--- src/rtl/uart_tx_fifo.sv ---
// -----------------------------------------------------------------------------
// uart_tx_fifo
//   Byte FIFO in front of the UART transmit stage. Producers may write at any
//   rate. Bytes are held in order and launched one at a time to the
//   transmitter with a single-cycle tx_enable pulse whenever it reports ready.
//
// Ports
//   clk             system clock, all logic on posedge
//   reset           synchronous, active-low reset
//   wr_en, wr_data  write strobe and byte to enqueue
//   clear_overflow  clears the sticky overflow flag
//   full, empty     no free entries / no stored entries
//   count           stored entries, 0..DEPTH
//   overflow        sticky: a write was dropped while full
//   tx_ready        transmitter idle and able to accept a byte
//   tx_enable       one-cycle launch pulse to the transmitter
//   tx_data         byte presented with tx_enable, held until the next launch
// -----------------------------------------------------------------------------
module uart_tx_fifo #(
  parameter int DEPTH = 16
) (
  input  logic                   clk,
  input  logic                   reset,
  input  logic                   wr_en,
  input  logic [7:0]             wr_data,
  input  logic                   clear_overflow,
  output logic                   full,
  output logic                   empty,
  output logic [$clog2(DEPTH):0] count,
  output logic                   overflow,
  input  logic                   tx_ready,
  output logic                   tx_enable,
  output logic [7:0]             tx_data
);

  localparam int AW = $clog2(DEPTH);
  localparam int PW = AW + 1;

  typedef enum logic [1:0] {
    IDLE,
    LAUNCH,
    WAIT_BUSY,
    WAIT_READY
  } state_t;

  state_t          state_q;
  state_t          state_d;
  logic [7:0]      mem [DEPTH];
  logic [PW-1:0]   wr_ptr;
  logic [PW-1:0]   rd_ptr;
  logic            wr_accept;
  logic            pop;

  // Pointers carry one extra bit, so their difference spans 0..DEPTH.
  assign count = wr_ptr - rd_ptr;
  assign full  = (count == PW'(DEPTH));
  assign empty = (count == '0);

  // A pop in the same cycle never frees space for this cycle's write.
  assign wr_accept = wr_en && !full;
  assign pop       = (state_q == IDLE) && tx_ready && !empty;

  // NOTE: every signal assigned in always_comb gets a default first, so no
  // path through the case statement can leave it unassigned and infer a latch.
  always_comb begin
    state_d = state_q;
    unique case (state_q)
      IDLE:       if (pop)       state_d = LAUNCH;
      LAUNCH:                    state_d = WAIT_BUSY;
      // Wait for the transmitter to take the byte before trusting ready again.
      WAIT_BUSY:  if (!tx_ready) state_d = WAIT_READY;
      WAIT_READY: if (tx_ready)  state_d = IDLE;
      default:                   state_d = IDLE;
    endcase
  end

  // NOTE: storage has no reset; its contents are only ever read behind the
  // pointers, and leaving it out of reset keeps it mappable to plain RAM.
  always_ff @(posedge clk) begin
    if (wr_accept) mem[wr_ptr[AW-1:0]] <= wr_data;
  end

  // NOTE: sequential state uses non-blocking assignments so every register
  // samples the pre-edge values regardless of statement order.
  always_ff @(posedge clk) begin
    if (!reset) begin
      state_q   <= IDLE;
      wr_ptr    <= '0;
      rd_ptr    <= '0;
      overflow  <= 1'b0;
      tx_enable <= 1'b0;
      tx_data   <= 8'h00;
    end else begin
      state_q   <= state_d;
      // Only set on the IDLE->LAUNCH edge, so it is high for LAUNCH only.
      tx_enable <= pop;

      if (wr_accept) wr_ptr <= wr_ptr + 1'b1;

      if (pop) begin
        tx_data <= mem[rd_ptr[AW-1:0]];
        rd_ptr  <= rd_ptr + 1'b1;
      end

      // A dropped write in the same cycle as a clear keeps the flag set.
      if (wr_en && full)       overflow <= 1'b1;
      else if (clear_overflow) overflow <= 1'b0;
    end
  end

endmodule
--- config.mk ---
export PLATFORM = ihp-sg13g2
export DESIGN_NAME = uart_tx_fifo
export DESIGN_NICKNAME = d
export VERILOG_FILES = /design/src/rtl/uart_tx_fifo.sv
export SDC_FILE = /design/constraint.sdc
export NUM_CORES = 1
export LEC_CHECK = 0
export ABC_AREA = 1
export BUFFER_PORTS_ARGS = -buffer_cell sg13g2_buf_2
export CORE_MARGIN = 22
export CORE_UTILIZATION = 40
export CTS_CLUSTER_DIAMETER = 150
export CTS_CLUSTER_SIZE = 5
export DETAILED_ROUTE_END_ITERATION = 12
export HOLD_SLACK_MARGIN = 0.03
export PLACE_DENSITY = 0.63
export SLEW_MARGIN = 10
export SYNTH_ARGS = -nofsm -noshare
export SYNTH_HDL_FRONTEND = slang
export SYNTH_SLANG_ARGS = --single-unit
--- constraint.sdc ---
create_clock -name clk -period 1.4 [get_ports clk]
set_input_delay 0.28 -clock clk [delete_from_list [all_inputs] [get_ports clk]]
set_output_delay 0.28 -clock clk [all_outputs]
set_load 0.05 [all_outputs]
--- ihp-sg13g2_excerpts/config.mk ---
# Some lines of ihp-sg13g2/config.mk
# A value set with ?= is a default, which the design's own settings replace.
export DONT_USE_CELLS += \
sg13g2_lgcp_1 \
sg13g2_sighold \
sg13g2_slgcp_1 \
sg13g2_dfrbp_2
export CORE_MARGIN ?= 17.5
export PLACE_DENSITY ?= 0.65
export MIN_ROUTING_LAYER    ?= Metal2
export MAX_ROUTING_LAYER    ?= Metal5
--- ihp-sg13g2_excerpts/tech.lef ---
# Some lines of ihp-sg13g2/lef/sg13g2_tech.lef
LAYER Metal1
  TYPE ROUTING ;
  DIRECTION HORIZONTAL ;
  PITCH 0.42 ;
  WIDTH 0.16 ;
END Metal1
LAYER Metal2
  TYPE ROUTING ;
  DIRECTION VERTICAL ;
  PITCH 0.48 ;
  WIDTH 0.20 ;
END Metal2
LAYER Metal3
  TYPE ROUTING ;
  DIRECTION HORIZONTAL ;
  PITCH 0.42 ;
  WIDTH 0.20 ;
END Metal3
LAYER Metal4
  TYPE ROUTING ;
  DIRECTION VERTICAL ;
  PITCH 0.48 ;
  WIDTH 0.20 ;
END Metal4
LAYER Metal5
  TYPE ROUTING ;
  DIRECTION HORIZONTAL ;
  PITCH 0.42 ;
  WIDTH 0.20 ;
END Metal5
# Some lines of ihp-sg13g2/lef/sg13g2_stdcell.lef
SITE CoreSite
  CLASS CORE ;
  SIZE 0.48 BY 3.78 ;
END CoreSite
--- ihp-sg13g2_excerpts/setRC.tcl ---
# Some lines of ihp-sg13g2/setRC.tcl
# kohm/um and pF/um, for estimates until the routed wires are extracted.
set_layer_rc -layer Metal2 -resistance 2.53519E-03 -capacitance 1.69121E-04
set_layer_rc -layer Metal3 -resistance 1.54329E-03 -capacitance 1.82832E-04
set_layer_rc -layer Metal4 -resistance 6.31424E-04 -capacitance 1.66454E-04
set_layer_rc -layer Metal5 -resistance 6.84051E-04 -capacitance 8.57431E-05
set_wire_rc -signal -resistance 2.07259E-03 -capacitance 1.73072E-04
set_wire_rc -clock -resistance 2.48603E-03 -capacitance 1.44812E-04
--- ihp-sg13g2_excerpts/cells.lib ---
/* An excerpt, not the whole library; the values are those that the flow read. It holds, for a
   selection of cell families, the type with the most instances after synthesis. It also covers part
   of the worst setup path after layout. Some of that path's arcs have their delay table, in full.
   Everything else is left out. */
/* ihp-sg13g2/lib/sg13g2_stdcell_typ_1p20V_25C.lib */
library (sg13g2_stdcell_typ_1p20V_25C) {
  delay_model : table_lookup;
  capacitive_load_unit (1,pf);
  leakage_power_unit : "1pW";
  time_unit : "1ns";
  voltage_unit : "1V";
  input_threshold_pct_fall : 50;
  input_threshold_pct_rise : 50;
  nom_temperature : 25;
  nom_voltage : 1.2;
  output_threshold_pct_fall : 50;
  output_threshold_pct_rise : 50;
  slew_lower_threshold_pct_fall : 20;
  slew_lower_threshold_pct_rise : 20;
  slew_upper_threshold_pct_fall : 80;
  slew_upper_threshold_pct_rise : 80;
  operating_conditions (sg13g2_stdcell_typ_1p20V_25C) {
    process : 1;
    temperature : 25;
    voltage : 1.2;
  }
  lu_table_template (TIMING_DELAY_7x7ds1) {
    variable_1 : input_net_transition;
    variable_2 : total_output_net_capacitance;
  }
  cell (sg13g2_a21oi_1) {
    area : 9.072;
    cell_leakage_power : 114.477;
    pin (Y) {
      direction : "output";
      function : "!((A1*A2)+B1)";
    }
    pin (A1) {
      direction : "input";
      capacitance : 0.00301392;
      rise_capacitance : 0.00298592;
      fall_capacitance : 0.00304192;
    }
    pin (A2) {
      direction : "input";
      capacitance : 0.00304949;
      rise_capacitance : 0.00309582;
      fall_capacitance : 0.00300316;
    }
    pin (B1) {
      direction : "input";
      capacitance : 0.00287829;
      rise_capacitance : 0.0029488;
      fall_capacitance : 0.00280779;
    }
  }
  cell (sg13g2_buf_1) {
    area : 7.2576;
    cell_leakage_power : 110.317;
    pin (X) {
      direction : "output";
      function : "A";
    }
    pin (A) {
      direction : "input";
      capacitance : 0.00226339;
      rise_capacitance : 0.00229273;
      fall_capacitance : 0.00223405;
    }
  }
  cell (sg13g2_dfrbpq_1) {
    area : 48.9888;
    cell_leakage_power : 510.516;
    pin (Q) {
      direction : "output";
      function : "IQ";
    }
    pin (CLK) {
      direction : "input";
      capacitance : 0.00276968;
      rise_capacitance : 0.00296935;
      fall_capacitance : 0.00253673;
    }
    pin (D) {
      direction : "input";
      capacitance : 0.00141962;
      rise_capacitance : 0.00140953;
      fall_capacitance : 0.00142972;
    }
    pin (RESET_B) {
      direction : "input";
      capacitance : 0.00508666;
      rise_capacitance : 0.00509659;
      fall_capacitance : 0.00507838;
    }
    ff (IQ,IQN) {
      clear : "RESET_B'";
      clocked_on : "CLK";
      next_state : "D";
    }
  }
  cell (sg13g2_inv_4) {
    area : 10.8864;
    pin (Y) {
      direction : "output";
      function : "!(A)";
      timing () {
        related_pin : "A";
        timing_sense : negative_unate;
        timing_type : combinational;
        cell_rise (TIMING_DELAY_7x7ds1) {
          index_1 ("0.0186, 0.0966, 0.174, 0.3294, 0.6408, 1.263, 2.5074");
          index_2 ("0.001, 0.0936, 0.156, 0.2592, 0.432, 0.72, 1.2");
          values ( \
            "0.01671, 0.0844096, 0.127816, 0.19952, 0.319393, 0.519524, 0.852236", \
            "0.031066, 0.126824, 0.17191, 0.243966, 0.363921, 0.563875, 0.897199", \
            "0.0379709, 0.16034, 0.210845, 0.285806, 0.406411, 0.6062, 0.939507", \
            "0.0459545, 0.212193, 0.275806, 0.363018, 0.491678, 0.694287, 1.02737", \
            "0.0547583, 0.287164, 0.373185, 0.487323, 0.642389, 0.864387, 1.20605", \
            "0.0626853, 0.384039, 0.507319, 0.662527, 0.868879, 1.14411, 1.53181", \
            "0.0663318, 0.503964, 0.678712, 0.903827, 1.19042, 1.56368, 2.05668" \
          );
        }
      }
    }
    pin (A) {
      direction : "input";
      capacitance : 0.0112211;
      rise_capacitance : 0.0114223;
      fall_capacitance : 0.0110198;
    }
  }
  cell (sg13g2_nand2_1) {
    area : 7.2576;
    cell_leakage_power : 81.2456;
    pin (Y) {
      direction : "output";
      function : "!(A*B)";
    }
    pin (A) {
      direction : "input";
      capacitance : 0.00288593;
      rise_capacitance : 0.00292764;
      fall_capacitance : 0.00284422;
    }
    pin (B) {
      direction : "input";
      capacitance : 0.00297812;
      rise_capacitance : 0.00309603;
      fall_capacitance : 0.0028602;
    }
  }
  cell (sg13g2_nand3b_1) {
    area : 12.7008;
    pin (Y) {
      direction : "output";
      function : "!(!A_N*B*C)";
      timing () {
        related_pin : "C";
        timing_sense : negative_unate;
        timing_type : combinational;
        cell_fall (TIMING_DELAY_7x7ds1) {
          index_1 ("0.0186, 0.0966, 0.174, 0.3294, 0.6408, 1.263, 2.5074");
          index_2 ("0.001, 0.0234, 0.039, 0.0648, 0.108, 0.18, 0.3");
          values ( \
            "0.0602347, 0.196311, 0.289526, 0.443685, 0.701302, 1.13078, 1.84671", \
            "0.0852217, 0.226951, 0.320666, 0.475036, 0.733121, 1.16292, 1.87931", \
            "0.10193, 0.253028, 0.347963, 0.502714, 0.761096, 1.19073, 1.90678", \
            "0.125252, 0.297875, 0.3982, 0.556315, 0.81563, 1.24579, 1.96327", \
            "0.156048, 0.372453, 0.48493, 0.655241, 0.923731, 1.35708, 2.07363", \
            "0.194118, 0.488339, 0.623842, 0.820704, 1.115, 1.57035, 2.29791", \
            "0.252543, 0.653643, 0.835225, 1.07949, 1.42691, 1.93549, 2.71271" \
          );
        }
      }
    }
    pin (A_N) {
      direction : "input";
      capacitance : 0.00222256;
      rise_capacitance : 0.00225252;
      fall_capacitance : 0.00219259;
    }
    pin (B) {
      direction : "input";
      capacitance : 0.00297309;
      rise_capacitance : 0.00307879;
      fall_capacitance : 0.00286738;
    }
    pin (C) {
      direction : "input";
      capacitance : 0.00298984;
      rise_capacitance : 0.00311115;
      fall_capacitance : 0.00286853;
    }
  }
  cell (sg13g2_nor2_1) {
    area : 7.2576;
    cell_leakage_power : 82.9235;
    pin (Y) {
      direction : "output";
      function : "!(A+B)";
    }
    pin (A) {
      direction : "input";
      capacitance : 0.00304068;
      rise_capacitance : 0.00301218;
      fall_capacitance : 0.00306918;
    }
    pin (B) {
      direction : "input";
      capacitance : 0.00291906;
      rise_capacitance : 0.00299277;
      fall_capacitance : 0.00284534;
    }
  }
}
# Cells and area after synthesis, for the excerpt's cell types
[synth_cells_by_type] cell_type="nand2_1" n=301 area_um2=2184.5
[synth_cells_by_type] cell_type="dfrbpq_1" n=150 area_um2=7348.3
[synth_cells_by_type] cell_type="buf_1" n=66 area_um2=479.0
[synth_cells_by_type] cell_type="a21oi_1" n=33 area_um2=299.4
[synth_cells_by_type] cell_type="nor2_1" n=30 area_um2=217.7
[synth_cells_by_type] cell_type="nand3b_1" n=1 area_um2=12.7
[synth_cells_by_type] cell_type="inv_4" n=1 area_um2=10.9
[synth_cells_by_type] cell_type="other types (24)" n=416 area_um2=4506.8
[synth_cells_by_type] cell_type="total" n=998 area_um2=15059.3

# Worst setup path after layout, arc by arc
# Loads are pin plus wire capacitance. Wire resistance can move a delay away from a plain table lookup.
[layout_path_start] path_kind="reg2out" launch_clock_arrival_ns=0.3678
[layout_path_arcs] cell_type="dfrbpq_2" arc="CLK to Q" edge_in_out="rise to fall" input_wire_delay_ns=0.0000 input_slew_ns=0.0253 fanout=2 load_pF=0.0154 cell_delay_ns=0.1895
[layout_path_arcs] cell_type="inv_4" arc="A to Y" edge_in_out="fall to rise" input_wire_delay_ns=0.0001 input_slew_ns=0.0365 fanout=3 load_pF=0.0195 cell_delay_ns=0.0346
[layout_path_arcs] cell_type="nand2_2" arc="A to Y" edge_in_out="rise to fall" input_wire_delay_ns=0.0004 input_slew_ns=0.0294 fanout=2 load_pF=0.0098 cell_delay_ns=0.0505
[layout_path_arcs] cell_type="a21oi_2" arc="A2 to Y" edge_in_out="fall to rise" input_wire_delay_ns=0.0000 input_slew_ns=0.0428 fanout=2 load_pF=0.0129 cell_delay_ns=0.0949
[layout_path_arcs] cell_type="xor2_1" arc="A to X" edge_in_out="rise to rise" input_wire_delay_ns=0.0001 input_slew_ns=0.0777 fanout=2 load_pF=0.0084 cell_delay_ns=0.1438
[layout_path_arcs] cell_type="nand3b_1" arc="C to Y" edge_in_out="rise to fall" input_wire_delay_ns=0.0001 input_slew_ns=0.0966 fanout=1 load_pF=0.0065 cell_delay_ns=0.1199
[layout_path_arcs] cell_type="nor2_2" arc="A to Y" edge_in_out="fall to rise" input_wire_delay_ns=0.0001 input_slew_ns=0.0814 fanout=2 load_pF=0.0111 cell_delay_ns=0.0908
[layout_path_arcs] cell_type="nand2_2" arc="A to Y" edge_in_out="rise to fall" input_wire_delay_ns=0.0001 input_slew_ns=0.0702 fanout=2 load_pF=0.0208 cell_delay_ns=0.0907
[layout_path_arcs] cell_type="buf_8" arc="A to X" edge_in_out="fall to fall" input_wire_delay_ns=0.0005 input_slew_ns=0.0785 fanout=2 load_pF=0.0345 cell_delay_ns=0.1032
[layout_path_arcs] cell_type="inv_8" arc="A to Y" edge_in_out="fall to rise" input_wire_delay_ns=0.0011 input_slew_ns=0.0295 fanout=2 load_pF=0.0257 cell_delay_ns=0.0277
[layout_path_arcs] cell_type="buf_16" arc="A to X" edge_in_out="rise to rise" input_wire_delay_ns=0.0005 input_slew_ns=0.0220 fanout=1 load_pF=0.0540 cell_delay_ns=0.0677
[layout_capture] arrival_ns=1.3855 required_time_ns=1.1200 setup_slack_ns=-0.2655

==> results.txt <==
status - complete, but fails checks
failing checks - fanout limit, setup timing
fin area - 20700 um^2
Fmax achieved - 600 MHz
DRC viols - 0
sequential fraction of the synthesis area - 0.488
Skew-Pair Late Insertion Delay - 370 ps
max-fanout violation count - 1
Worst Tran Pin Value - 317 ps
vias after detailed routing - 7860
CP startpoint kind - flip-flop
commonest non-fill, non-tap cell in the layout - nand2_1
Inst Count DP - 1268
max-slew violation count - 0
Worst Path Arrival - 1390 ps
Die Span Y - 238 um
Final HPWL DP - 26000 um
WL Metal2 - 17300 um
std cell rows - 51
max capacitance violation total - 0
routed wire length per instance - 26.0 um
nets - 1368
Initial DRC Count - 390
non-filler instance count after layout - 1363
hold depth - 3
drt total wl - 35500 um
Starting Density - 0.403
launching point of the worst reg2reg path - wr_ptr[1]$_SDFFE_PN0P_
post-place setup slack - -205 ps
worst vdd rail ir drop - 26.0 mV
power per cell area - 880 nW/um^2
predominant post-synthesis flop cell - dfrbpq_1
syn avg cell area - 15.1 um^2
DRT Pass-1 Iters - 5
first-pass GRT wire length - 54000 um
CTS buffer count - 49
Metal3 wire len - 16500 um
Setup CP Type - flip-flop to primary output
Layout Skew - 6.33 ps
Fin. Hold Viols - 0
Metal4 wire length - 1590 um
routability cong. - 0.519
DR vias/cell - 5.77
synthesized instance count - 998
P_leak - 1190 nW
Die Wd - 238 um
synth unique cells - 31
# IOs - 30
antenna violations before repair - 0
port bufs - 29
GR Util All Layers - 0.0820
vias in the first global route - 8093
hold_sp - reset
die area - 56700 um^2
n_taps - 0
H-tree lvl count - 5
Sink Count - 150
fin crit share - 1.19
CTS max path bufs - 3
clock tree from TritonCTS - built
crit path launch - wr_ptr[1]$_SDFFE_PN0P_
Layout fillers - 2065
Worst Setup Slack, final - -265 ps
element type at the critical path end - primary output
Syn Std Cell Area - 15100 um^2
Post-DP Area - 17500 um^2
min-delay worst type - input port to flip-flop
yosys warns - 1
share of cells above drive strength 1 - 0.233
pin count of the biggest net entering global routing - 17
Antenna Nets Post-Route - 0
CTS root buffer - buf_8
core area - 37400 um^2
most frequent cells in the layout - 249 x nand2_1, 150 x tiehi, 145 x nand4_1
Reg2Reg Depth - 17
# setup viols final - 150
#FFs+latches synth - 150
gr ovfl total - 0
Critical Path Fanout Max - 3
Period minus WS final - 1670 ps
Post-CTS Hold Buffers - 0
relative slew slack - 0.873
RSZ-0062 raised after global routing - true
clock-pin slew on the worst setup and hold paths - 30 ps
diodes inserted - 0
CP required - 1120 ps
area delta synth->final - 37.6%
## path summary, 6_finish.rpt
path / endpoint / slack, ps
worst max-delay path: full / -270
worst min-delay path: tx_data[3]$_SDFFE_PN0P_ / 80
worst max register to register: mem[0][1]$_DFFE_PP_ / -170
worst min register to register: mem[12][3]$_DFFE_PP_ / 280
## synthesized netlist by cell type (3+ instances only)
cell type / number / area (um^2)
nor2_2: 4 / 43.5
nor4_1: 3 / 32.7
nand3_1: 53 / 481
nor3_2: 4 / 65.3
nor2b_2: 3 / 38.1
inv_1: 27 / 147
a21oi_1: 33 / 299
dfrbpq_1: 150 / 7350
a21oi_2: 6 / 87.1
nand2b_1: 42 / 381
buf_1: 66 / 479
buf_4: 9 / 131
buf_8: 17 / 401
a22oi_1: 5 / 54.2
nor2_1: 30 / 218
a21o_1: 3 / 38.1
nand2_2: 13 / 142
nor3_1: 7 / 63.5
xnor2_1: 11 / 160
nor2b_1: 9 / 81.6
o21ai_1: 19 / 172
nand2_1: 301 / 2180
nand4_1: 145 / 1580
a221oi_1: 8 / 116
xor2_1: 5 / 72.6
buf_2: 18 / 163
## through the flow
step / hold WS (ps) / TNS [ps] / power (mW) / util
floorplan: 269 / -30630 / 10.1 / -
global placement: 279 / -9490 / 11.6 / 0.468
detailed placement: 281 / -15290 / 11.7 / 0.468
CTS: 51.8 / -12480 / 17.4 / 0.532
global route: 49.4 / -35730 / 19.0 / 0.554
finish: 83.6 / -16620 / 18.2 / 0.554
## final cells by class
class / count / area [um^2] / area share
sequential: 150 / 7360 / 0.355
multi-input combinational: 705 / 6640 / 0.320
timing repair buffer: 267 / 3830 / 0.185
clock buffer: 49 / 1500 / 0.0726
tie: 150 / 1090 / 0.0525
inverter: 32 / 243 / 0.0117
clock inverter: 10 / 54.4 / 0.00263
## kinds of logic after synthesis
logic type / synth area share
flip-flops: 0.488
buffers and inverters: 0.0918
XOR/XNOR: 0.0154
AO/OA/AOI/OAI: 0.0510
AND/OR/NAND/NOR: 0.353
other: 0.000482
## flip-flops by register name (all words and copies together), names as in the netlist
name,cells
wr_ptr,5
overflow,1
rd_ptr,5
mem,128
tx_enable,1
tx_data,8
state_q,2
## report_power, final
group          internal, mW  switching (mW)
Sequential             6.84           0.267
Clock                  3.41            1.53
Combinational          3.09            3.10
## repair_timing
action,in CTS,in global routing
pin swaps,16,32
setup buffers,24,26
endpoints found under the setup margin,152,154
gates resized for setup,85,76
## worst max-delay path, stage by stage, from the launching register on
cell	delay, ps
dfrbpq_2	190
inv_4	30
nand2_2	50
a21oi_2	90
xor2_1	140
nand3b_1	120
nor2_2	90
nand2_2	90
buf_8	100
inv_8	30
buf_16	70
## metal layers
metal | global-route usage | share of wire
Metal4 | 0.00191 | 0.045
Metal2 | 0.189 | 0.49
Metal5 | 0 | 0.0027
Metal3 | 0.142 | 0.47
(Power assumes the default switching activity.)
